Note: the PDK is modified. The flow below ran on ASAP7 with modified .lib files, in which the cells' delays, pin capacitances and power were randomly rescaled. The results are therefore not those of the original ASAP7. The other PDK files (.lef, .gds, wire RC) are unchanged.

### src/rtl/edabk_uart_tx_engine.sv
// ---------------------------------------------------------------------------------------------
// edabk_uart_tx_engine
//
// Single-clock UART transmit path: baud-rate divider, transmit FIFO and serialiser in one block.
// Characters enter through a valid/ready handshake, are queued in a small FIFO and are sent LSB
// first as START, DATA_WIDTH data bits, optional parity and one or two STOP bits. Queued
// characters are sent back to back with no idle clock between frames.
//
// Parameters
//   DATA_WIDTH  character width in bits (5..9)
//   FIFO_DEPTH  transmit FIFO entries (power of two, >= 2)
//   DIV_WIDTH   width of the baud divisor
//
// Ports
//   clk          sole clock, rising edge
//   reset        synchronous, active-high reset; flushes the FIFO and aborts any frame
//   baud_div     clocks per bit minus 1, latched at frame start
//   parity_mode  00 none, 01 even, 10 odd, 11 mark; latched at frame start
//   stop2        1 = two stop bits; latched at frame start
//   s_valid      character offered
//   s_data       character, LSB transmitted first
//   s_ready      FIFO can accept (not full)
//   tx_out       registered serial line, idle high
//   busy         registered, high while a frame is on the line
//   frame_done   one-clock pulse on the last clock of the final stop bit
//   fifo_count   number of queued characters (the one being shifted out is not counted)
// ---------------------------------------------------------------------------------------------
module edabk_uart_tx_engine #(
    parameter int unsigned DATA_WIDTH = 8,
    parameter int unsigned FIFO_DEPTH = 4,
    parameter int unsigned DIV_WIDTH  = 16
) (
    input  logic                          clk,
    input  logic                          reset,
    input  logic [DIV_WIDTH-1:0]          baud_div,
    input  logic [1:0]                    parity_mode,
    input  logic                          stop2,
    input  logic                          s_valid,
    input  logic [DATA_WIDTH-1:0]         s_data,
    output logic                          s_ready,
    output logic                          tx_out,
    output logic                          busy,
    output logic                          frame_done,
    output logic [$clog2(FIFO_DEPTH):0]   fifo_count
);

    localparam int unsigned ADDR_W = $clog2(FIFO_DEPTH);
    localparam int unsigned PTR_W  = ADDR_W + 1;
    localparam int unsigned IDX_W  = $clog2(DATA_WIDTH);

    localparam logic [2:0] StIdle   = 3'd0;
    localparam logic [2:0] StStart  = 3'd1;
    localparam logic [2:0] StData   = 3'd2;
    localparam logic [2:0] StParity = 3'd3;
    localparam logic [2:0] StStop   = 3'd4;

    // -----------------------------------------------------------------------------------------
    // Transmit FIFO
    // -----------------------------------------------------------------------------------------
    logic [DATA_WIDTH-1:0] mem_q [FIFO_DEPTH];
    logic [DATA_WIDTH-1:0] mem_d [FIFO_DEPTH];
    logic [PTR_W-1:0]      wr_ptr_q, wr_ptr_d;
    logic [PTR_W-1:0]      rd_ptr_q, rd_ptr_d;
    logic                  fifo_full;
    logic                  fifo_empty;
    logic                  push;
    logic                  pop;
    logic [DATA_WIDTH-1:0] head;

    // Pointers carry one extra wrap bit: equal pointers mean empty, equal index with differing
    // wrap bit means full.
    assign fifo_empty = (wr_ptr_q == rd_ptr_q);
    assign fifo_full  = (wr_ptr_q[ADDR_W-1:0] == rd_ptr_q[ADDR_W-1:0]) &&
                        (wr_ptr_q[ADDR_W] != rd_ptr_q[ADDR_W]);
    assign head       = mem_q[rd_ptr_q[ADDR_W-1:0]];

    assign s_ready    = !fifo_full;
    assign push       = s_valid && !fifo_full;
    assign fifo_count = wr_ptr_q - rd_ptr_q;

    always_comb begin
        mem_d    = mem_q;
        wr_ptr_d = wr_ptr_q;
        rd_ptr_d = rd_ptr_q;
        if (push) begin
            mem_d[wr_ptr_q[ADDR_W-1:0]] = s_data;
            wr_ptr_d                    = wr_ptr_q + PTR_W'(1);
        end
        if (pop) begin
            rd_ptr_d = rd_ptr_q + PTR_W'(1);
        end
    end

    // Storage is not reset; validity is carried entirely by the pointers.
    always_ff @(posedge clk) begin
        mem_q <= mem_d;
    end

    // -----------------------------------------------------------------------------------------
    // Serialiser FSM
    // -----------------------------------------------------------------------------------------
    logic [2:0]            state_q, state_d;
    logic [DIV_WIDTH-1:0]  cnt_q, cnt_d;
    logic [IDX_W-1:0]      idx_q, idx_d;
    logic [DATA_WIDTH-1:0] shift_q, shift_d;
    logic                  par_q, par_d;
    logic [DIV_WIDTH-1:0]  div_q, div_d;
    logic [1:0]            pmode_q, pmode_d;
    logic                  stop2_q, stop2_d;
    logic                  stop_idx_q, stop_idx_d;
    logic                  tx_q, tx_d;
    logic                  busy_q, busy_d;
    logic                  frame_done_q, frame_done_d;
    logic                  bit_end;
    logic                  start_frame;
    logic                  frame_end;

    assign bit_end = (cnt_q == '0);

    always_comb begin
        state_d     = state_q;
        cnt_d       = cnt_q;
        idx_d       = idx_q;
        shift_d     = shift_q;
        par_d       = par_q;
        div_d       = div_q;
        pmode_d     = pmode_q;
        stop2_d     = stop2_q;
        stop_idx_d  = stop_idx_q;
        start_frame = 1'b0;
        frame_end   = 1'b0;

        case (state_q)
            StIdle: begin
                if (!fifo_empty) begin
                    start_frame = 1'b1;
                end
            end

            StStart: begin
                if (bit_end) begin
                    state_d = StData;
                    idx_d   = '0;
                    cnt_d   = div_q;
                end else begin
                    cnt_d = cnt_q - DIV_WIDTH'(1);
                end
            end

            StData: begin
                if (bit_end) begin
                    shift_d = shift_q >> 1;
                    cnt_d   = div_q;
                    if (idx_q == IDX_W'(DATA_WIDTH - 1)) begin
                        state_d    = (pmode_q != 2'b00) ? StParity : StStop;
                        stop_idx_d = 1'b0;
                    end else begin
                        idx_d = idx_q + IDX_W'(1);
                    end
                end else begin
                    cnt_d = cnt_q - DIV_WIDTH'(1);
                end
            end

            StParity: begin
                if (bit_end) begin
                    state_d    = StStop;
                    stop_idx_d = 1'b0;
                    cnt_d      = div_q;
                end else begin
                    cnt_d = cnt_q - DIV_WIDTH'(1);
                end
            end

            StStop: begin
                if (bit_end) begin
                    if (stop2_q && !stop_idx_q) begin
                        stop_idx_d = 1'b1;
                        cnt_d      = div_q;
                    end else begin
                        frame_end = 1'b1;
                        // Chain straight into the next start bit when more data is queued.
                        if (!fifo_empty) begin
                            start_frame = 1'b1;
                        end else begin
                            state_d = StIdle;
                        end
                    end
                end else begin
                    cnt_d = cnt_q - DIV_WIDTH'(1);
                end
            end

            default: begin
                state_d = StIdle;
            end
        endcase

        // Frame start: pop the head, snapshot the configuration and precompute parity on the
        // unshifted word.
        if (start_frame) begin
            state_d    = StStart;
            shift_d    = head;
            div_d      = baud_div;
            pmode_d    = parity_mode;
            stop2_d    = stop2;
            cnt_d      = baud_div;
            idx_d      = '0;
            stop_idx_d = 1'b0;
            case (parity_mode)
                2'b01:   par_d = ^head;
                2'b10:   par_d = ~^head;
                default: par_d = 1'b1;
            endcase
        end
    end

    assign pop = start_frame;

    // Line outputs are registered from the current state, so the line trails the FSM by one
    // clock for every bit including the frame_done pulse.
    always_comb begin
        tx_d = 1'b1;
        case (state_q)
            StStart:  tx_d = 1'b0;
            StData:   tx_d = shift_q[0];
            StParity: tx_d = par_q;
            default:  tx_d = 1'b1;
        endcase
        busy_d       = (state_q != StIdle);
        frame_done_d = frame_end;
    end

    always_ff @(posedge clk) begin
        if (reset) begin
            wr_ptr_q     <= '0;
            rd_ptr_q     <= '0;
            state_q      <= StIdle;
            cnt_q        <= '0;
            idx_q        <= '0;
            shift_q      <= '0;
            par_q        <= 1'b0;
            div_q        <= '0;
            pmode_q      <= 2'b00;
            stop2_q      <= 1'b0;
            stop_idx_q   <= 1'b0;
            tx_q         <= 1'b1;
            busy_q       <= 1'b0;
            frame_done_q <= 1'b0;
        end else begin
            wr_ptr_q     <= wr_ptr_d;
            rd_ptr_q     <= rd_ptr_d;
            state_q      <= state_d;
            cnt_q        <= cnt_d;
            idx_q        <= idx_d;
            shift_q      <= shift_d;
            par_q        <= par_d;
            div_q        <= div_d;
            pmode_q      <= pmode_d;
            stop2_q      <= stop2_d;
            stop_idx_q   <= stop_idx_d;
            tx_q         <= tx_d;
            busy_q       <= busy_d;
            frame_done_q <= frame_done_d;
        end
    end

    assign tx_out     = tx_q;
    assign busy       = busy_q;
    assign frame_done = frame_done_q;

endmodule

### config.mk
export PLATFORM = asap7
export DESIGN_NAME = edabk_uart_tx_engine
export DESIGN_NICKNAME = d
export VERILOG_FILES = /design/src/rtl/edabk_uart_tx_engine.sv
export SDC_FILE = /design/constraint.sdc
export NUM_CORES = 1
export LEC_CHECK = 0
export BC_NLDM_LIB_FILES = /design/modified/asap7sc7p5t_AO_RVT_FF_nldm_211120.lib /design/modified/asap7sc7p5t_INVBUF_RVT_FF_nldm_220122.lib /design/modified/asap7sc7p5t_OA_RVT_FF_nldm_211120.lib /design/modified/asap7sc7p5t_SIMPLE_RVT_FF_nldm_211120.lib /design/modified/asap7sc7p5t_SEQ_RVT_FF_nldm_220123.lib
export BUFFER_PORTS_ARGS = -buffer_cell BUFx2_ASAP7_75t_R
export CAP_MARGIN = 0
export CORE_MARGIN = 0.5
export CORE_UTILIZATION = 55
export CORNER = BC
export CTS_BUF_LIST = BUFx8_ASAP7_75t_R
export DETAILED_ROUTE_END_ITERATION = 12
export PLACE_DENSITY = 0.75
export SYNTH_ARGS = -nofsm -noshare
export SYNTH_HDL_FRONTEND = slang
export SYNTH_SLANG_ARGS = --single-unit
### constraint.sdc
# times in ps, capacitances in fF
create_clock -name clk -period 430 [get_ports clk]
set_clock_uncertainty 5 [all_clocks]
set_input_delay 43 -clock clk [delete_from_list [all_inputs] [get_ports clk]]
set_output_delay 43 -clock clk [all_outputs]
set_load 2 [all_outputs]
### asap7_excerpts/config.mk
# Some lines of asap7/config.mk
# A value set with ?= is a default, which the design's own settings replace.
export DONT_USE_CELLS          = *x1p*_ASAP7* *xp*_ASAP7*
export DONT_USE_CELLS          += SDF* ICG*
export PLACE_DENSITY ?= 0.60
export MIN_ROUTING_LAYER       ?= M2
export MIN_CLK_ROUTING_LAYER   ?= M4
export MAX_ROUTING_LAYER       ?= M7
### asap7_excerpts/tech.lef
# Some lines of asap7/lef/asap7_tech_1x_201209.lef
LAYER M2
  TYPE ROUTING ;
  DIRECTION HORIZONTAL ;
  WIDTH 0.018 ;
  PITCH 0.045 0.036 ;
END M2
LAYER M3
  TYPE ROUTING ;
  DIRECTION VERTICAL ;
  PITCH 0.036 ;
  WIDTH 0.018 ;
END M3
LAYER M4
  TYPE ROUTING ;
  DIRECTION HORIZONTAL ;
  PITCH 0.048 ;
  WIDTH 0.024 ;
END M4
LAYER M5
  TYPE ROUTING ;
  DIRECTION VERTICAL ;
  PITCH 0.048 ;
  WIDTH 0.024 ;
END M5
LAYER M6
  TYPE ROUTING ;
  DIRECTION HORIZONTAL ;
  PITCH 0.064 ;
  WIDTH 0.032 ;
END M6
LAYER M7
  TYPE ROUTING ;
  DIRECTION VERTICAL ;
  PITCH 0.064 ;
  WIDTH 0.032 ;
  TYPE ROUTING ;
  DIRECTION VERTICAL ;
END M7
# Some lines of asap7/lef/asap7sc7p5t_28_R_1x_220121a.lef
SITE asap7sc7p5t
  CLASS CORE ;
  SIZE 0.054 BY 0.270 ;
END asap7sc7p5t
### asap7_excerpts/setRC.tcl
# Some lines of asap7/setRC.tcl
# Resistance in kohm and capacitance in fF, per um of wire. Final timing uses extracted values instead.
set_layer_rc -layer M2 -resistance 4.62311E-02 -capacitance 1.84542E-01
set_layer_rc -layer M3 -resistance 3.63251E-02 -capacitance 1.53955E-01
set_layer_rc -layer M4 -resistance 2.03083E-02 -capacitance 1.89434E-01
set_layer_rc -layer M5 -resistance 1.93005E-02 -capacitance 1.71593E-01
set_layer_rc -layer M6 -resistance 1.18619E-02 -capacitance 1.76146E-01
set_layer_rc -layer M7 -resistance 1.25311E-02 -capacitance 1.47030E-01
set_wire_rc -signal -resistance 3.23151E-02 -capacitance 1.73323E-01
set_wire_rc -clock -resistance 5.13971E-02 -capacitance 1.44549E-01
### asap7_excerpts/modified/cells.lib
/* modified .lib (not the original values) */
/* An excerpt, not the whole library; the values are the modified ones that the flow read. Cells:
   for some kinds of gate, the type with the most total area after synthesis of run 1. Some cells of
   the worst setup path after layout of run 1 are included. Some of that path's arcs have their
   delay table, with only the index points near the path's slews and loads. The other tables are
   samples, cut to their first index points. Units and nominal conditions, the same in each file,
   are given once. Other cells, attributes and tables are omitted. */
/* /design/modified/asap7sc7p5t_AO_RVT_FF_nldm_211120.lib (modified) */
library (asap7sc7p5t_AO_RVT_FF_nldm_211120) {
  delay_model : table_lookup;
  capacitive_load_unit (1,ff);
  leakage_power_unit : "1pW";
  time_unit : "1ps";
  voltage_unit : "1V";
  nom_voltage : 0.77;
  lu_table_template (delay_template_7x7_x1) {
    variable_1 : input_net_transition;
    variable_2 : total_output_net_capacitance;
  }
  power_lut_template (power_template_7x7_x1) {
    variable_1 : input_transition_time;
    variable_2 : total_output_net_capacitance;
  }
  cell (AO211x2_ASAP7_75t_R) {
    area : 0.23328;
    leakage_power () {
      value : 173.383;
    }
    pin (Y) {
      direction : output;
      function : "(A1 * A2) + (B) + (C)";
      timing () {
        related_pin : "A1";
        timing_sense : positive_unate;
        timing_type : combinational;
        cell_rise (delay_template_7x7_x1) {
          index_1 ("5, 10");
          index_2 ("1.44, 2.88, 5.76");
          values ( \
            "11.1587, 12.6228, 15.0935", \
            "11.8553, 13.3267, 15.7953" \
          );
        }
      }
      internal_power () {
        related_pin : "C";
        when : "(!A1 * !A2 * !B)";
        rise_power (power_template_7x7_x1) {
          index_1 ("5, 10, 20");
          index_2 ("1.44, 2.88");
          values ( \
            "0.143047, 0.150072", \
            "0.134765, 0.141277", \
            "0.127305, 0.131559" \
          );
        }
      }
    }
    pin (A1) {
      direction : input;
      capacitance : 1.05898;
      rise_capacitance : 1.04248;
      fall_capacitance : 1.05898;
    }
    pin (A2) {
      direction : input;
      capacitance : 1.00349;
      rise_capacitance : 0.993955;
      fall_capacitance : 1.00349;
    }
    pin (B) {
      direction : input;
      capacitance : 0.958011;
      rise_capacitance : 0.941776;
      fall_capacitance : 0.958011;
    }
    pin (C) {
      direction : input;
      capacitance : 1.00071;
      rise_capacitance : 1.00071;
      fall_capacitance : 0.998579;
    }
  }
}
/* /design/modified/asap7sc7p5t_INVBUF_RVT_FF_nldm_220122.lib (modified) */
library (asap7sc7p5t_INVBUF_RVT_FF_nldm_211120) {
  lu_table_template (delay_template_7x7_x1) {
    variable_1 : input_net_transition;
    variable_2 : total_output_net_capacitance;
  }
  cell (BUFx2_ASAP7_75t_R) {
    area : 0.0729;
    leakage_power () {
      value : 65.2339;
    }
    pin (Y) {
      direction : output;
      function : "A";
    }
    pin (A) {
      direction : input;
      capacitance : 0.496256;
      rise_capacitance : 0.496256;
      fall_capacitance : 0.495967;
    }
  }
  cell (BUFx3_ASAP7_75t_R) {
    area : 0.08748;
    pin (Y) {
      direction : output;
      function : "A";
      timing () {
        related_pin : "A";
        timing_sense : positive_unate;
        timing_type : combinational;
        cell_rise (delay_template_7x7_x1) {
          index_1 ("40, 80, 160");
          index_2 ("5.76, 11.52, 23.04, 46.08");
          values ( \
            "14.1957, 17.356, 23.3986, 35.4441", \
            "17.0327, 20.205, 26.2839, 38.3322", \
            "20.6833, 23.8482, 29.8861, 41.9852" \
          );
        }
      }
    }
    pin (A) {
      direction : input;
      capacitance : 0.596421;
      rise_capacitance : 0.596295;
      fall_capacitance : 0.596421;
    }
  }
  cell (INVx1_ASAP7_75t_R) {
    area : 0.04374;
    leakage_power () {
      value : 31.6377;
    }
    pin (Y) {
      direction : output;
      function : "!A";
      timing () {
        related_pin : "A";
        timing_sense : negative_unate;
        timing_type : combinational;
        cell_rise (delay_template_7x7_x1) {
          index_1 ("5, 10, 20");
          index_2 ("0.72, 1.44, 2.88");
          values ( \
            "2.67699, 3.69488, 5.68807", \
            "3.4388, 4.56165, 6.54586", \
            "4.5169, 6.00839, 8.35864" \
          );
        }
      }
    }
    pin (A) {
      direction : input;
      capacitance : 0.663205;
      rise_capacitance : 0.663168;
      fall_capacitance : 0.663205;
    }
  }
}
/* /design/modified/asap7sc7p5t_OA_RVT_FF_nldm_211120.lib (modified) */
library (asap7sc7p5t_OA_RVT_FF_nldm_211120) {
  lu_table_template (delay_template_7x7_x1) {
    variable_1 : input_net_transition;
    variable_2 : total_output_net_capacitance;
  }
  power_lut_template (power_template_7x7_x1) {
    variable_1 : input_transition_time;
    variable_2 : total_output_net_capacitance;
  }
  cell (OA211x2_ASAP7_75t_R) {
    area : 0.11664;
    leakage_power () {
      value : 128.548;
    }
    pin (Y) {
      direction : output;
      function : "(A1 * B * C) + (A2 * B * C)";
      timing () {
        related_pin : "A1";
        timing_sense : positive_unate;
        timing_type : combinational;
        cell_rise (delay_template_7x7_x1) {
          index_1 ("5, 10, 20");
          index_2 ("1.44, 2.88, 5.76");
          values ( \
            "10.0667, 11.5666, 14.044", \
            "10.8049, 12.2551, 14.7443", \
            "12.2263, 13.7117, 16.1916" \
          );
        }
      }
      internal_power () {
        related_pin : "C";
        when : "(!A1 * A2 * B)";
        rise_power (power_template_7x7_x1) {
          index_1 ("5, 10, 20");
          index_2 ("1.44, 2.88, 5.76");
          values ( \
            "0.154797, 0.158844, 0.165073", \
            "0.153362, 0.157272, 0.163554", \
            "0.15158, 0.154883, 0.15681" \
          );
        }
      }
    }
    pin (A1) {
      direction : input;
      capacitance : 0.476226;
      rise_capacitance : 0.472242;
      fall_capacitance : 0.476226;
    }
    pin (A2) {
      direction : input;
      capacitance : 0.501969;
      rise_capacitance : 0.501659;
      fall_capacitance : 0.501969;
    }
    pin (B) {
      direction : input;
      capacitance : 0.384575;
      rise_capacitance : 0.384575;
      fall_capacitance : 0.378656;
    }
    pin (C) {
      direction : input;
      capacitance : 0.39359;
      rise_capacitance : 0.39359;
      fall_capacitance : 0.386445;
    }
  }
}
/* /design/modified/asap7sc7p5t_SIMPLE_RVT_FF_nldm_211120.lib (modified) */
library (asap7sc7p5t_SIMPLE_RVT_FF_nldm_250407) {
  lu_table_template (delay_template_7x7) {
    variable_1 : input_net_transition;
    variable_2 : total_output_net_capacitance;
  }
  cell (AND2x2_ASAP7_75t_R) {
    area : 0.08748;
    cell_leakage_power : 107.84;
    leakage_power () {
      value : 107.84;
    }
    pin (Y) {
      direction : output;
      function : "(A * B)";
      timing () {
        related_pin : "B";
        timing_sense : positive_unate;
        timing_type : combinational;
        cell_rise (delay_template_7x7) {
          index_1 ("5, 10");
          index_2 ("1.44, 2.88");
          values ( \
            "13.0973, 15.3576", \
            "14.4067, 16.6571" \
          );
        }
      }
    }
    pin (A) {
      direction : input;
      capacitance : 0.684288;
      rise_capacitance : 0.684288;
      fall_capacitance : 0.670626;
    }
    pin (B) {
      direction : input;
      capacitance : 0.698183;
      rise_capacitance : 0.697128;
      fall_capacitance : 0.698183;
    }
  }
  cell (FAx1_ASAP7_75t_R) {
    area : 0.20412;
    cell_leakage_power : 171.607;
    leakage_power () {
      value : 171.607;
    }
    pin (CON) {
      direction : output;
      function : "(!A * !B) + (!A * !CI) + (!B * !CI)";
      timing () {
        related_pin : "A";
        timing_sense : negative_unate;
        timing_type : combinational;
        cell_rise (delay_template_7x7) {
          index_1 ("5, 10");
          index_2 ("0.72, 1.44, 2.88");
          values ( \
            "9.69181, 12.2999, 17.4589", \
            "10.6263, 13.2432, 18.4174" \
          );
        }
      }
    }
    pin (SN) {
      direction : output;
      function : "(A * B * !CI) + (A * !B * CI) + (!A * B * CI) + (!A * !B * !CI)";
    }
    pin (A) {
      direction : input;
      capacitance : 2.57453;
      rise_capacitance : 2.57453;
      fall_capacitance : 2.57216;
    }
    pin (B) {
      direction : input;
      capacitance : 2.82489;
      rise_capacitance : 2.82077;
      fall_capacitance : 2.82489;
    }
    pin (CI) {
      direction : input;
      capacitance : 2.08063;
      rise_capacitance : 2.07779;
      fall_capacitance : 2.08063;
    }
  }
  cell (NAND2x1_ASAP7_75t_R) {
    area : 0.08748;
    cell_leakage_power : 70.8321;
    leakage_power () {
      value : 70.8321;
    }
    pin (Y) {
      direction : output;
      function : "(!A) + (!B)";
      timing () {
        related_pin : "B";
        timing_sense : negative_unate;
        timing_type : combinational;
        cell_rise (delay_template_7x7) {
          index_1 ("20, 40, 80");
          index_2 ("11.52, 23.04");
          values ( \
            "35.0606, 61.427", \
            "41.11, 67.5222", \
            "53.1299, 79.8101" \
          );
        }
      }
    }
    pin (A) {
      direction : input;
      capacitance : 1.19767;
      rise_capacitance : 1.19767;
      fall_capacitance : 1.16029;
    }
    pin (B) {
      direction : input;
      capacitance : 1.19941;
      rise_capacitance : 1.19762;
      fall_capacitance : 1.19941;
    }
  }
  cell (NOR2x1_ASAP7_75t_R) {
    area : 0.08748;
    cell_leakage_power : 66.9744;
    leakage_power () {
      value : 66.9744;
    }
    pin (Y) {
      direction : output;
      function : "(!A * !B)";
    }
    pin (A) {
      direction : input;
      capacitance : 0.936918;
      rise_capacitance : 0.905365;
      fall_capacitance : 0.936918;
    }
    pin (B) {
      direction : input;
      capacitance : 0.949603;
      rise_capacitance : 0.949603;
      fall_capacitance : 0.947918;
    }
  }
  cell (NOR3x1_ASAP7_75t_R) {
    area : 0.16038;
    pin (Y) {
      direction : output;
      function : "(!A * !B * !C)";
      timing () {
        related_pin : "A";
        timing_sense : negative_unate;
        timing_type : combinational;
        cell_rise (delay_template_7x7) {
          index_1 ("5, 10");
          index_2 ("1.44, 2.88, 5.76");
          values ( \
            "7.02255, 10.199, 16.3998", \
            "8.13538, 11.3208, 17.5497" \
          );
        }
      }
    }
    pin (A) {
      direction : input;
      capacitance : 1.2343;
      rise_capacitance : 1.2343;
      fall_capacitance : 1.23025;
    }
    pin (B) {
      direction : input;
      capacitance : 1.20098;
      rise_capacitance : 1.15861;
      fall_capacitance : 1.20098;
    }
    pin (C) {
      direction : input;
      capacitance : 1.16719;
      rise_capacitance : 1.12021;
      fall_capacitance : 1.16719;
    }
  }
  cell (OR2x2_ASAP7_75t_R) {
    area : 0.08748;
    cell_leakage_power : 72.6233;
    leakage_power () {
      value : 72.6233;
    }
    pin (Y) {
      direction : output;
      function : "(A) + (B)";
    }
    pin (A) {
      direction : input;
      capacitance : 0.510966;
      rise_capacitance : 0.499745;
      fall_capacitance : 0.510966;
    }
    pin (B) {
      direction : input;
      capacitance : 0.509117;
      rise_capacitance : 0.509117;
      fall_capacitance : 0.508609;
    }
  }
  cell (OR3x1_ASAP7_75t_R) {
    area : 0.08748;
    pin (Y) {
      direction : output;
      function : "(A) + (B) + (C)";
      timing () {
        related_pin : "C";
        timing_sense : positive_unate;
        timing_type : combinational;
        cell_rise (delay_template_7x7) {
          index_1 ("20, 40");
          index_2 ("1.44, 2.88, 5.76");
          values ( \
            "11.3071, 13.9616, 19.1029", \
            "13.3512, 15.9988, 21.1743" \
          );
        }
      }
    }
    pin (A) {
      direction : input;
      capacitance : 0.581789;
      rise_capacitance : 0.581789;
      fall_capacitance : 0.580696;
    }
    pin (B) {
      direction : input;
      capacitance : 0.545736;
      rise_capacitance : 0.535299;
      fall_capacitance : 0.545736;
    }
    pin (C) {
      direction : input;
      capacitance : 0.575179;
      rise_capacitance : 0.563515;
      fall_capacitance : 0.575179;
    }
  }
  cell (XOR2x2_ASAP7_75t_R) {
    area : 0.16038;
    cell_leakage_power : 134.062;
    leakage_power () {
      value : 134.062;
    }
    pin (Y) {
      direction : output;
      function : "(A * !B) + (!A * B)";
      timing () {
        related_pin : "B";
        timing_sense : non_unate;
        timing_type : combinational;
        cell_rise (delay_template_7x7) {
          index_1 ("10, 20, 40");
          index_2 ("1.44, 2.88");
          values ( \
            "14.9813, 16.5305", \
            "16.7279, 18.2757", \
            "19.3408, 20.8818" \
          );
        }
      }
    }
    pin (A) {
      direction : input;
      capacitance : 0.965951;
      rise_capacitance : 0.891157;
      fall_capacitance : 0.965951;
    }
    pin (B) {
      direction : input;
      capacitance : 1.04929;
      rise_capacitance : 1.04929;
      fall_capacitance : 1.04294;
    }
  }
}
/* /design/modified/asap7sc7p5t_SEQ_RVT_FF_nldm_220123.lib (modified) */
library (asap7sc7p5t_SEQ_RVT_FF_nldm_220123) {
  lu_table_template (delay_template_7x7) {
    variable_1 : input_net_transition;
    variable_2 : total_output_net_capacitance;
  }
  power_lut_template (passive_power_template_7x1) {
    variable_1 : input_transition_time;
  }
  cell (DFFHQNx1_ASAP7_75t_R) {
    area : 0.2916;
    leakage_power () {
      value : 206.456;
    }
    pin (QN) {
      direction : output;
      function : "IQN";
      timing () {
        related_pin : "CLK";
        timing_sense : non_unate;
        timing_type : rising_edge;
        cell_rise (delay_template_7x7) {
          index_1 ("5, 10");
          index_2 ("5.76, 11.52, 23.04");
          values ( \
            "30.9897, 40.5647, 58.8085", \
            "31.9256, 41.5084, 59.7453" \
          );
        }
      }
    }
    pin (CLK) {
      direction : input;
      capacitance : 0.631632;
      rise_capacitance : 0.626113;
      fall_capacitance : 0.631632;
      internal_power () {
        when : "(!D * !QN)";
        fall_power (passive_power_template_7x1) {
          index_1 ("5, 10");
          values ( \
            "0.540154, 0.535794" \
          );
        }
      }
    }
    pin (D) {
      direction : input;
      capacitance : 0.751833;
      rise_capacitance : 0.751833;
      fall_capacitance : 0.7493;
    }
    ff (IQN,IQNN) {
      clocked_on : "CLK";
      next_state : "!D";
    }
  }
}
# results with the modified .lib
==> Word-level counts from Yosys, hierarchy flattened <==
Cells that the tools add are included.
{ "totals": {"register_bits": 92, "latchBits": 0, "ram_bits": 0, "romBits": 0, "inputBits": 30, "output_inout_bits": 7, "word_cells": 127, "n_memories": 0} }
{ "op_classes": {"add_sub_neg": 5, "n_mul": 0, "n_div": 0, "order_cmp": 3, "n_eq_ne": 28, "n_shift": 0, "mux": 41, "n_bitwise": 5, "n_reduce_logical": 26} }
{ "ops": {"columns": ["cell", "count"], "rows": [
  ["$mux 16", 4],
  ["$mux 8", 6],
  ["$mux 3", 11],
  ["$bwmux 32", 1],
  ["$pmux 16 s2", 1],
  ["$ne 3x3->1 const B", 7],
  ["$ne 2x2->1 const B", 10],
  ["$bmux 8 s2", 1],
  ["$demux 8 s2", 1],
  ["$logic_not 16->1", 1],
  ["$reduce_and 8->1", 2],
  ["$sub 16x1->16 const B", 1],
  ["$pmux 3 s5", 1],
  ["$mux 1", 10],
  ["$add 3x1->3 const B", 3],
  ["$reduce_bool 3->1", 3],
  ["$reduce_bool 2->1", 4],
  ["$reduce_xnor 8->1", 1],
  ["$reduce_xor 8->1", 1],
  ["$eq 3x2->1 const B", 2],
  ["$eq 3x3->1 const B", 2],
  ["$ge 3x3->1 const B", 2],
  ["$not 2->3", 2],
  ["$pmux 1 s3", 2],
  ["20 further kinds", 29]
]} }

==> Logic depth before layout (Yosys ltp) <==
Gate-level depths: netlist of run 1.
{ "logic_depth": {"depth_word": 7, "mapped_depth": 10, "mapped_depth_nobuf": 7} }

==> Least setup slack after synthesis of run 1 <==
No wires, ideal clock.
{ "synth_path": {"kind": "reg-to-reg", "startpoint": "register cnt_q[2]", "endpoint": "register rd_ptr_q[2]", "setup_time_ps": 9.0, "arrival_ps": 159.0, "required_time_ps": 416.0, "slack_ps": 257.0, "path_stages_with_launch": 8, "n_path_buf": 0, "period_less_slack_ps": 173.0, "cell_sequence": "DFFHQNx1 AND5x2 AND4x2 AO31x2 NAND2x1 OR3x1 XOR2x2 AND2x2"} }
{ "synth_via": {"elab_chain_cells": 3} }
{ "synth_lines": {"columns": ["item", "line", "source"], "rows": [
  ["from (decl)", "103", "logic [DIV_WIDTH-1:0] cnt_q, cnt_d;"],
  ["from (signal assigned)", "254", "cnt_q <= cnt_d;"],
  ["$logic_not 16->1", "118", "assign bit_end = (cnt_q == '0);"],
  ["$mux 1", "176", "if (bit_end) begin"],
  ["$pmux 1 s2", "133", "case (state_q)"],
  ["to (signal assigned)", "252", "rd_ptr_q <= rd_ptr_d;"],
  ["to (decl)", "63", "logic [PTR_W-1:0] rd_ptr_q, rd_ptr_d;"]
]} }
Every way passes these cells.
A chain may end at the register's enable or synchronous reset.

==> Worst setup path after layout of run 1 <==
{ "layout_path": {"startpoint": "register rd_ptr_q[0]", "endpoint": "register rd_ptr_q[2]"} }
{ "layout_via": {"elab_chain_cells": 5, "elab_cells_between_ends": 6, "classes_between": "add/sub: 1; eq/ne: 1; mux: 4"} }
{ "layout_lines": {"columns": ["item", "line", "source"], "rows": [
  ["$eq 3x3->1", "72", "assign fifo_empty = (wr_ptr_q == rd_ptr_q);"],
  ["$mux 1", "135, 183", null],
  ["$mux 1", "177", "if (stop2_q && !stop_idx_q) begin"],
  ["$mux 1", "176", null],
  ["$pmux 1 s2", "133", null]
]} }
Parallel ways exist; a longest one is shown, timed or not.

==> Use of the excerpt's cells after synthesis of run 1 <==
{ "synth_cells_by_type": {"columns": ["cell", "count", "area_um2"], "rows": [
  ["DFFHQNx1", 92, 26.827],
  ["AO211x2", 28, 6.532],
  ["OA211x2", 41, 4.782],
  ["NOR2x1", 44, 3.849],
  ["NAND2x1", 34, 2.974],
  ["AND2x2", 31, 2.712],
  ["BUFx2", 34, 2.479],
  ["XOR2x2", 11, 1.764],
  ["INVx1", 38, 1.662],
  ["OR2x2", 8, 0.700],
  ["OR3x1", 8, 0.700],
  ["BUFx3", 4, 0.350],
  ["FAx1", 1, 0.204],
  ["NOR3x1", 1, 0.160],
  ["other types (24)", 188, 21.447],
  ["all cells", 563, 77.143]
]} }

==> Cell delays on the worst setup path of the routed design of run 1 <==
Extracted parasitics: loads include the wires, and delays are computed at the effective capacitance, not at the whole load.
{ "layout_path_start": {"kind": "reg-to-reg", "launch_clock_arrival_ps": 23.8} }
{ "layout_path_arcs": {"columns": ["cell", "pins", "edge_in_out", "wire_delay_in_ps", "input_slew_ps", "fanout", "load_cap_fF", "cell_delay_ps"], "rows": [
  ["DFFHQNx1", "CLK -> QN", "rise -> rise", 0.0, 9.1, 20, 22.52, 57.5],
  ["XOR2x2", "B -> Y", "rise -> fall", 3.5, 88.0, 3, 2.56, 20.7],
  ["NOR3x1", "A -> Y", "fall -> rise", 0.1, 7.7, 4, 5.04, 15.0],
  ["NOR2x1", "A -> Y", "rise -> fall", 0.8, 29.8, 8, 7.40, 24.6],
  ["NAND2x1", "B -> Y", "fall -> rise", 0.8, 37.3, 21, 19.23, 54.9],
  ["BUFx3", "A -> Y", "rise -> rise", 1.2, 111.6, 22, 18.70, 22.8],
  ["OR3x1", "C -> Y", "rise -> rise", 0.4, 27.5, 2, 1.93, 12.9],
  ["XOR2x2", "B -> Y", "rise -> rise", 0.1, 10.1, 1, 0.90, 14.4],
  ["AND2x2", "B -> Y", "rise -> rise", 0.1, 4.3, 1, 0.82, 11.9]
]} }
{ "layout_path_end": {"arrival_ps": 265.6, "required_time_ps": 443.4, "slack_ps": 177.8} }

# results with the modified .lib
==> results of run 1 <==
## report_power, final
group	switching [uW]	internal [uW]	leakage [uW]
clock	139	95.5	0.00147
combinational	418	346	0.0355
sequential	122	383	0.0200
## Yosys cell counts, drive strengths merged, types with 15 or more instances
| cell | n |
|---|---|
| AND2 | 33 |
| AND3 | 21 |
| AO21 | 61 |
| AO211 | 28 |
| AOI21 | 15 |
| AOI211 | 20 |
| BUF | 40 |
| DFFHQN | 92 |
| INV | 38 |
| NAND2 | 35 |
| NOR2 | 44 |
| OA21 | 21 |
| OA211 | 41 |
## worst paths after layout
check	from	endpoint	slack [ps]
max	rd_ptr_q[0]	rd_ptr_q[2]	178
min	div_q[12]	div_q[12]	15
max reg2reg	rd_ptr_q[0]	rd_ptr_q[2]	178
min reg2reg	div_q[12]	div_q[12]	15
## logic make-up after synthesis
logic type,after synthesis
flops,92
xor+xnor,20
buf+inv,78
simple gates,165
compound gates,206
fa+ha+maj,2
## layout make-up
class	count	area [sq um]	area share [%]
Sequential cell	92	26.8	32.9
Multi-Input combinational cell	393	45.5	55.9
Timing Repair Buffer	37	2.71	3.33
Tap cell	86	2.51	3.08
Inverter	38	1.66	2.04
Clock buffer	9	1.57	1.93
Clock inverter	7	0.612	0.752
## registers in the layout (all words and copies together), names as in the netlist, 2 cells and up
name / count
cnt_q: 16
div_q: 16
idx_q: 3
mem_q: 32
pmode_q: 2
rd_ptr_q: 3
shift_q: 8
state_q: 3
wr_ptr_q: 3
## through the flow
stage          util (%)  setup slack (ps)  area [sq um]  hold slack [ps]
5_1_grt            59.6               170          81.4             15.8
2_1_floorplan         -               257          77.1             14.1
4_1_cts            59.6               177          81.4             15.0
6_report           59.6               178          81.4             15.0
3_3_place_gp       58.0               180          79.2             14.7
3_5_place_dp       58.0               176          79.2             14.7
## metal layers
layer | share of wire (%) | global-route usage, % | vias up
M1 | - | - | 2011
M2 | 41 | 22.7 | 2748
M3 | 50 | 21.2 | 213
M4 | 6.1 | 2.29 | 33
M5 | 2.2 | 3.21 | 0
M6 | 0 | 0 | 0
M7 | 0 | 0 | -
==> results.py, run 1 <==
metrics = {
    "critical_path": {
        "cp_slowest_stage_delay_ps": 57,
        "critPathRequiredTime_ps": 443,
        "cp_data_arrival_time_ps": 266,
        "timing.critical_path.to_type": "register",
        "cell_type_of_the_slowest_stage_on_the_worst_timing_path": "DFFHQNx1",
        "critical_path.n_buffers_inverters": 1,
        "cp_common_cell": "XOR2x2",
        "reg2reg_depth": 8,
        "cp_cell_sequence": "XOR2x2 > NOR3x1 > NOR2x1 > NAND2x1 > BUFx3 > OR3x1 > XOR2x2 > AND2x2",
        "timing.setup.critical_path_class": "register to register",
        "crit_fanout": 22,
        "worstSetupPathDepth": 8,
        "crit_family": "simple AND/OR/NAND/NOR gates",
        "cp-start-kind": "register",
    },
    "yosys": {
        "synth-adder-area-share_pct": 0.435,
        "ys_seq_elements": 92,
        "synth_compound_area_share_pct": 34.6,
        "flip_flop_cell_with_the_highest_count_after_synthesis": "DFFHQNx1",
        "synth_fp_nets": 594,
        "mean_syn_cell_area_sq_um": 0.137,
        "synth.cell_area_sq_um": 77.1,
        "post-synth-top-area-cell": "DFFHQNx1",
        "synth_comb_area_leader": "compound AO/OA/AOI/OAI gates",
        "async_flop_share_pct": 0,
        "post_synthesis_simple_gate_area_fraction_pct": 19.8,
        "synth_xor_xnor_area_share_pct": 4.16,
        "ys_top_cells_by_area": "DFFHQNx1, AO211x2, AO21x1, OA211x2, NOR2x1",
        "ys_seq_area_share_pct": 34.8,
        "synth_cells": 563,
        "post-synth-top-area-fraction_pct": 34.8,
        "yosysWarningCount": 1,
        "synthDistinctLibCells": 38,
    },
    "cts": {
        "clock_sinks": 92,
        "numCtsBuffers": 9,
        "clk_latency_ps": 25,
        "post_cts.resized_instances": 0,
        "cts.htree.levels": 3,
        "tritoncts": "built",
        "postCtsSetupRepairBufs": 0,
        "clock_tree.root_cell": "BUFx8",
        "cts_hold_buf": 0,
        "cts.clk_slew.worst_paths_ps": 10,
        "clock_path_buffers": 2,
    },
    "flow_run": {
        "cap_viol_max_count": 0,
    },
    "placement": {
        "routabilityCongestion": 0.540,
        "placed_cells_incl_taps": 646,
        "placement.io_buffers": 36,
        "hpwlAfterDp_um": 914,
    },
    "routing": {
        "route.layer.m2.wl_um": 539,
        "routed_wl_mm": 1.30,
        "detail_route.vias_per_cell": 7.56,
        "m3_length_um": 653,
        "route.antenna.remaining_nets": 0,
        "vias": 5005,
        "m4_length_um": 80,
        "wl_per_cell_um": 1.97,
        "remaining_drc_errors": 0,
        "drt_first_pass_iters": 4,
        "number_of_violations_reported_at_the_end_of_detailed_routing_iteration_0": 89,
    },
    "sta": {
        "fmax_mhz": 3970,
        "final-hold-violation-count": 0,
        "rsz_0062_raised_after_global_routing": "false",
        "tightestPinTransition_ps": 123,
        "setup_viol": 0,
        "finalWorstPathRequiredPeriod_ps": 252,
        "slew_headroom_pct": 61.5,
        "total_negative_slack_ps": 0,
        "timing_max_transition_violations_final": 0,
        "fin_crit_sh_pct": 58.6,
    },
    "global_route": {
        "grt_use_total_pct": 10.2,
        "grt_pass1_wl_mm": 2.17,
        "grt_overflow_total": 0,
        "first_global_vias": 4801,
        "grt_start_max_net_pins": 35,
    },
    "pwr": {
        "static-leakage-power_uw": 0.0570,
        "power.density_nw_per_um2": 18400,
        "total_power_uw": 1500,
        "ir_worst_vdd_mv": 4.97,
    },
    "floorplan": {
        "core-area_sq_um": 137,
        "die_h_um": 12.8,
        "row_count": 43,
        "boundaryPins": 37,
        "fp.dieArea_sq_um": 165,
        "initial_core_util_pct": 56.4,
        "die_width_um": 12.8,
    },
    "layout": {
        "layout_commonest_cell": "DFFHQNx1",
        "final_net_count": 602,
        "filler_cell_count": 685,
        "layout-drive-gt1-share_pct": 36.6,
        "non_filler_instance_count_after_layout": 662,
        "n_antenna_cell": 0,
        "layout.cells.most_common_list": "DFFHQNx1, AO21x1, NOR2x1, OA211x2, INVx1",
        "area.growth.synth_to_final_pct": 5.56,
    },
    "min_path": {
        "class_of_the_most_critical_hold_timing_path": "register to register",
        "hold_depth": 1,
    },
    "outcome": {
        "status": "finished, final reports clean",
    },
}
No activity file was read; power rests on OpenSTA's default activity.
==> run 2, diff against run 1 <==
--- a/config.mk
+++ b/config.mk
@@ -5,6 +5,7 @@
 export SDC_FILE = /design/constraint.sdc
 export NUM_CORES = 1
 export LEC_CHECK = 0
+export ABC_AREA = 1
 export BC_NLDM_LIB_FILES = /design/modified/asap7sc7p5t_AO_RVT_FF_nldm_211120.lib /design/modified/asap7sc7p5t_INVBUF_RVT_FF_nldm_220122.lib /design/modified/asap7sc7p5t_OA_RVT_FF_nldm_211120.lib /design/modified/asap7sc7p5t_SIMPLE_RVT_FF_nldm_211120.lib /design/modified/asap7sc7p5t_SEQ_RVT_FF_nldm_220123.lib
 export BUFFER_PORTS_ARGS = -buffer_cell BUFx2_ASAP7_75t_R
 export CAP_MARGIN = 0
@@ -13,7 +14,7 @@
 export CORNER = BC
 export CTS_BUF_LIST = BUFx8_ASAP7_75t_R
 export DETAILED_ROUTE_END_ITERATION = 12
-export PLACE_DENSITY = 0.75
+export PLACE_DENSITY = 0.78
 export SYNTH_ARGS = -nofsm -noshare
 export SYNTH_HDL_FRONTEND = slang
 export SYNTH_SLANG_ARGS = --single-unit
==> constraint.sdc (replaced) <==
# times in ps, capacitances in fF
create_clock -name clk -period 220 [get_ports clk]
set_clock_uncertainty 5 [all_clocks]
set_input_delay 22 -clock clk [delete_from_list [all_inputs] [get_ports clk]]
set_output_delay 22 -clock clk [all_outputs]
set_load 2 [all_outputs]
# results with the modified .lib
==> run 2 against run 1 <==
Core utilization is 1.1 points higher. Clock-buffer cell count stayed put. Clock power is 86% higher. Power increased by 130%. Sequential share of layout area down 2.0 points. Hold slack worse by 14 ps. Wire length is 1.3% higher. Setup slack worse by 140 ps. Largest power group unchanged.
==> results.py, run 2 <==
metrics = {
    "floorplan": {
        "die_h_um": 13.1,
        "core-area_sq_um": 143,
        "boundaryPins": 37,
        "row_count": 44,
        "fp.dieArea_sq_um": 172,
        "die_width_um": 13.1,
        "initial_core_util_pct": 56.4,
    },
    "sta": {
        "slew_headroom_pct": 65.5,
        "fin_crit_sh_pct": 82.0,
        "setup_viol": 0,
        "final-hold-violation-count": 0,
        "fmax_mhz": 5550,
        "finalWorstPathRequiredPeriod_ps": 180,
        "post-route-worst-setup-slack_ps": 39.7,
        "tightestPinTransition_ps": 110,
        "rsz_0062_raised_after_global_routing": "false",
        "timing_max_transition_violations_final": 0,
        "total_negative_slack_ps": 0,
    },
    "placement": {
        "placement.io_buffers": 36,
        "hpwlAfterDp_um": 994,
        "routabilityCongestion": 0.549,
        "place_ws_ps": 40.3,
    },
    "cts": {
        "postCtsSetupRepairBufs": 0,
        "clk_latency_ps": 24,
        "numCtsBuffers": 9,
        "cts.htree.levels": 3,
        "clock_path_buffers": 2,
        "clock_sinks": 92,
        "clock_tree.root_cell": "BUFx8",
        "cts.clk_slew.worst_paths_ps": 10,
        "tritoncts": "built",
    },
    "yosys": {
        "ys_seq_area_share_pct": 33.2,
        "ys_top_cells_by_count": "INVx1, NOR2x1, DFFHQNx1",
        "mean_syn_cell_area_sq_um": 0.118,
        "flip_flop_cell_with_the_highest_count_after_synthesis": "DFFHQNx1",
        "ys_seq_elements": 92,
        "yosysWarningCount": 1,
        "most_numerous_cell_in_the_yosys_netlist": "INVx1",
        "synth_cells": 682,
        "async_flop_share_pct": 0,
        "synth_fp_nets": 713,
        "synth.cell_area_sq_um": 80.7,
        "ys_top_cells_by_area": "DFFHQNx1, OAI21x1, NOR2x1, INVx1, AO21x1",
        "post-synth-top-area-cell": "DFFHQNx1",
        "synthDistinctLibCells": 31,
        "post-synth-top-area-fraction_pct": 33.2,
    },
    "layout": {
        "postLayoutCoreUtil_pct": 60.6,
        "layout.cells.most_common_list": "INVx1, NOR2x1, DFFHQNx1, OAI21x1, AO21x1",
        "layout_commonest_cell": "INVx1",
        "layout-drive-gt1-share_pct": 18.0,
        "regMostFlops": "mem_q",
        "final_net_count": 742,
        "area.growth.synth_to_final_pct": 7.44,
        "n_antenna_cell": 0,
        "largest_register_ffs": 32,
        "layout_top_registers": "mem_q (32), cnt_q (16), div_q (16)",
    },
    "critical_path": {
        "timing.setup.critical_path_class": "register to register",
        "critPathRequiredTime_ps": 234,
        "timing.critical_path.to_type": "register",
        "cp_data_arrival_time_ps": 195,
        "crit_fanout": 16,
        "cp-start-kind": "register",
    },
    "global_route": {
        "first_global_vias": 5319,
        "grt_use_total_pct": 9.94,
        "grt_pass1_wl_mm": 2.29,
        "grt_overflow_total": 0,
        "grt_start_max_net_pins": 27,
    },
    "pwr": {
        "ir_worst_vdd_mv": 9.81,
        "power.density_nw_per_um2": 39700,
        "static-leakage-power_uw": 0.0596,
    },
    "routing": {
        "routed_wl_mm": 1.32,
        "detail_route.vias_per_cell": 6.74,
        "vias": 5413,
        "route.antenna.remaining_nets": 0,
        "m4_length_um": 80,
        "drt_first_pass_iters": 3,
        "wl_per_cell_um": 1.64,
        "number_of_violations_reported_at_the_end_of_detailed_routing_iteration_0": 78,
        "route.layer.m2.wl_um": 513,
        "remaining_drc_errors": 0,
        "m3_length_um": 689,
    },
    "flow_run": {
        "cap_viol_max_count": 0,
    },
    "outcome": {
        "status": "finished, final reports clean",
    },
    "min_path": {
        "class_of_the_most_critical_hold_timing_path": "input port to register",
    },
}
## run 2: layer usage
layer / share of wire (%) / global-route usage, % / vias to the layer above
M3: 52 / 21.3 / 257
M6: 0 / 0 / 0
M7: 0 / 0 / -
M5: 2.7 / 3.16 / 0
M1: - / - / 2231
M2: 39 / 21.7 / 2883
M4: 6.1 / 1.64 / 42
## run 2: logic make-up after synthesis
group	Yosys count	synth area share [%]
AO/OA/AOI/OAI	228	31.7
AND/OR/NAND/NOR	179	21.3
flip-flops	92	33.2
adder cells (fa/ha/maj)	1	0.253
XOR/XNOR	14	2.78
buffers and inverters	168	10.7
## run 2: final timing paths
kind,slack [ps],from,end,cells past startpoint
hold reg to reg,18,stop_idx_q,stop_idx_q,3
setup / recovery,40,state_q[0],div_q[7],14
setup reg to reg,40,state_q[0],div_q[7],14
hold / removal,0.6,parity_mode[0],pmode_q[0],2
## run 2: metrics by stage
stage	std cells	power, uW	cell area (sq um)	hold slack, ps
2_1_floorplan	682	2820	80.7	17.0
3_3_place_gp	786	2990	84.5	17.9
3_5_place_dp	786	3020	84.5	18.0
4_1_cts	803	3460	86.7	0.715
5_1_grt	803	3600	86.7	0.0182
6_report	803	3440	86.7	0.570
## run 2: area by class of cell
| type | count | area [sq um] |
|---|---|---|
| Clock inverter | 6 | 0.467 |
| Fill cell | 785 | 56.3 |
| Timing Repair Buffer | 51 | 4.14 |
| Clock buffer | 9 | 1.57 |
| Inverter | 135 | 5.93 |
| Sequential cell | 92 | 26.8 |
| Tap cell | 88 | 2.57 |
| Multi-Input combinational cell | 422 | 45.2 |
## run 2: report_power, final
group | switching [uW] | internal (uW)
Combinational | 1380 | 699
Clock | 254 | 181
Sequential | 169 | 757
## run 2: timing repair
item | CTS | global route
resized for setup | 0 | 0
hold buffers | 2 | 0
endpoints found under the hold margin | 2 | 0
setup endpoints to repair | 0 | 0
## run 2: worst max-delay path: stages (launching register included)
cell      delay, ps
DFFHQNx1         30
INVx1             9
NOR2x1            8
INVx1             7
NOR2x1           13
INVx1             8
NOR2x1           11
INVx1             4
OAI21x1           8
OAI21x1          19
BUFx3            16
BUFx6f           11
NOR2x1            9
AOI22x1           4
INVx1             4
==> run 3, diff against run 2 <==
--- a/config.mk
+++ b/config.mk
@@ -5,7 +5,7 @@
 export SDC_FILE = /design/constraint.sdc
 export NUM_CORES = 1
 export LEC_CHECK = 0
-export ABC_AREA = 1
+export ABC_AREA = 0
 export BC_NLDM_LIB_FILES = /design/modified/asap7sc7p5t_AO_RVT_FF_nldm_211120.lib /design/modified/asap7sc7p5t_INVBUF_RVT_FF_nldm_220122.lib /design/modified/asap7sc7p5t_OA_RVT_FF_nldm_211120.lib /design/modified/asap7sc7p5t_SIMPLE_RVT_FF_nldm_211120.lib /design/modified/asap7sc7p5t_SEQ_RVT_FF_nldm_220123.lib
 export BUFFER_PORTS_ARGS = -buffer_cell BUFx2_ASAP7_75t_R
 export CAP_MARGIN = 0
==> constraint.sdc (replaced) <==
# times in ps, capacitances in fF
create_clock -name clk -period 140 [get_ports clk]
set_clock_uncertainty 5 [all_clocks]
set_input_delay 14 -clock clk [delete_from_list [all_inputs] [get_ports clk]]
set_output_delay 14 -clock clk [all_outputs]
set_load 2 [all_outputs]
# results with the modified .lib
==> run 3 against run 2 <==
Global-route usage up 1.9 points. Highest routed layer unchanged. The flow now finishes with violations (setup timing). Clock-buffer cell count unchanged. Cell count increased by 2.7%.
==> results.py, run 3 (synthesis results as in run 1) <==
metrics = {
    "cts": {
        "clock_path_buffers": 2,
        "cts.clk_slew.worst_paths_ps": 10,
        "clk_latency_ps": 25,
        "numCtsBuffers": 9,
        "clock_sinks": 92,
        "clock_tree.root_cell": "BUFx8",
        "tritoncts": "built",
        "cts.htree.levels": 3,
    },
    "routing": {
        "m4_length_um": 85,
        "number_of_violations_reported_at_the_end_of_detailed_routing_iteration_0": 65,
        "drt_first_pass_iters": 5,
        "vias": 5836,
        "remaining_drc_errors": 0,
        "route.layer.m2.wl_um": 575,
        "route.antenna.remaining_nets": 0,
        "detail_route.vias_per_cell": 7.07,
        "wl_per_cell_um": 1.89,
        "m3_length_um": 871,
        "routed_wl_mm": 1.56,
    },
    "layout": {
        "layout-drive-gt1-share_pct": 54.1,
        "largest_register_ffs": 32,
        "n_antenna_cell": 0,
        "filler_cell_count": 612,
        "postLayoutCoreUtil_pct": 73.2,
        "layout.cells.most_common_list": "DFFHQNx1, BUFx3, BUFx2, AO21x1, OA211x2",
        "layout_commonest_cell": "DFFHQNx1",
        "area.growth.synth_to_final_pct": 29.8,
        "layout_top_registers": "mem_q (32), cnt_q (16), div_q (16)",
        "non_filler_instance_count_after_layout": 825,
        "regMostFlops": "mem_q",
        "final_net_count": 766,
    },
    "global_route": {
        "grt_start_max_net_pins": 24,
        "grt_pass1_wl_mm": 2.53,
        "first_global_vias": 5557,
        "grt_overflow_total": 0,
        "grt_use_total_pct": 11.8,
    },
    "placement": {
        "routabilityCongestion": 0.537,
        "placed_cells_incl_taps": 744,
        "hpwlAfterDp_mm": 1.09,
        "placement.io_buffers": 36,
    },
    "pwr": {
        "clock_power_share_pct": 11.8,
        "pwr-share-comb_pct": 63.4,
        "static-leakage-power_uw": 0.0731,
        "ir_worst_vdd_mv": 16.2,
        "switching_power_uw": 2420,
        "switching_share_pct": 41.3,
        "power.density_nw_per_um2": 58600,
        "power.sequential.fraction_pct": 24.8,
        "internal_power_summed_over_all_cells_uw": 3440,
    },
    "sta": {
        "slew_headroom_pct": 80.6,
        "fmax_mhz": 6250,
        "final-hold-violation-count": 0,
        "timing_max_transition_violations_final": 0,
        "fin_crit_sh_pct": 114,
        "post-route-worst-setup-slack_ps": -20.1,
        "rsz_0062_raised_after_global_routing": "true",
        "setup_viol": 53,
        "tightestPinTransition_ps": 62.2,
        "finalWorstPathRequiredPeriod_ps": 160,
        "worst_hold_slack_ps": 0.501,
    },
    "min_path": {
        "hold_depth": 3,
        "class_of_the_most_critical_hold_timing_path": "input port to register",
    },
    "floorplan": {
        "die_width_um": 12.8,
        "fp.dieArea_sq_um": 165,
        "initial_core_util_pct": 56.4,
        "core-area_sq_um": 137,
        "die_h_um": 12.8,
        "row_count": 43,
        "boundaryPins": 37,
    },
    "critical_path": {
        "timing.setup.critical_path_class": "register to register",
        "reg2reg_depth": 8,
        "cp_data_arrival_time_ps": 175,
        "timing.critical_path.to_type": "register",
        "crit_fanout": 5,
        "critPathRequiredTime_ps": 155,
        "cp-start-kind": "register",
    },
    "flow_run": {
        "cap_viol_max_count": 0,
    },
    "outcome": {
        "failed_checks": "setup timing",
        "status": "finished with violations",
    },
}
## run 3: cell type report
type	count	area, sq um	share of cell area (%)
clock buffer	9	1.57	1.57
clock inverter	6	0.467	0.466
inverter	38	1.69	1.69
multi-input combinational	395	47.9	47.8
sequential	92	26.8	26.8
tap	86	2.51	2.51
timing repair buffer	199	19.1	19.1
## run 3: repair_timing
item,CTS,global route
resized for setup,47,13
setup buffers,21,16
setup endpoints to repair,53,63
gates cloned,6,1
endpoints found under the hold margin,42,2
pin swaps,40,39
hold buffers,27,2
## run 3: critical path: stages (launching register included)
cell and delay [ps]:
DFFHQNx1 23, AND4x1 24, AND3x2 23, BUFx3 8, AND4x2 26, AND2x4 17
NAND2x1 5, OA211x2 14, OA21x2 8
## run 3: stage by stage
step / area, sq um / TNS (ps) / total power, uW / setup slack, ps
3_5_place_dp: 89.7 / -704 / 4560 / -19.6
2_1_floorplan: 78.7 / -1154 / 3830 / -30.4
3_3_place_gp: 89.7 / -581 / 4510 / -16.5
4_1_cts: 98.1 / -670 / 5670 / -18.0
6_report: 100 / -768 / 5860 / -20.1
5_1_grt: 100 / -869 / 6040 / -20.7
## run 3: worst paths after layout
path	slack [ps]	startpoint	to
min	0.5	s_data[0]	mem_q[24]
max reg2reg	-20	cnt_q[13]	shift_q[4]
max	-20	cnt_q[13]	shift_q[4]
min reg2reg	16	div_q[14]	div_q[14]
## run 3: metal layers
metal / vias to the layer above / part of all wire, % / track usage [%]
M2: 3204 / 37 / 24.9
M5: 0 / 1.6 / 2.62
M4: 33 / 5.5 / 1.88
M7: - / 0 / 0
M1: 2341 / - / -
M3: 258 / 56 / 27.1
M6: 0 / 0 / 0
## run 3: power groups by stage
stage          Clock, uW  Combinational (uW)  Sequential (uW)
6_report             691                3720             1450
3_5_place_dp           0                3100             1460
5_1_grt              716                3850             1470
2_1_floorplan          0                2390             1440
4_1_cts              690                3520             1450
3_3_place_gp           0                3050             1460
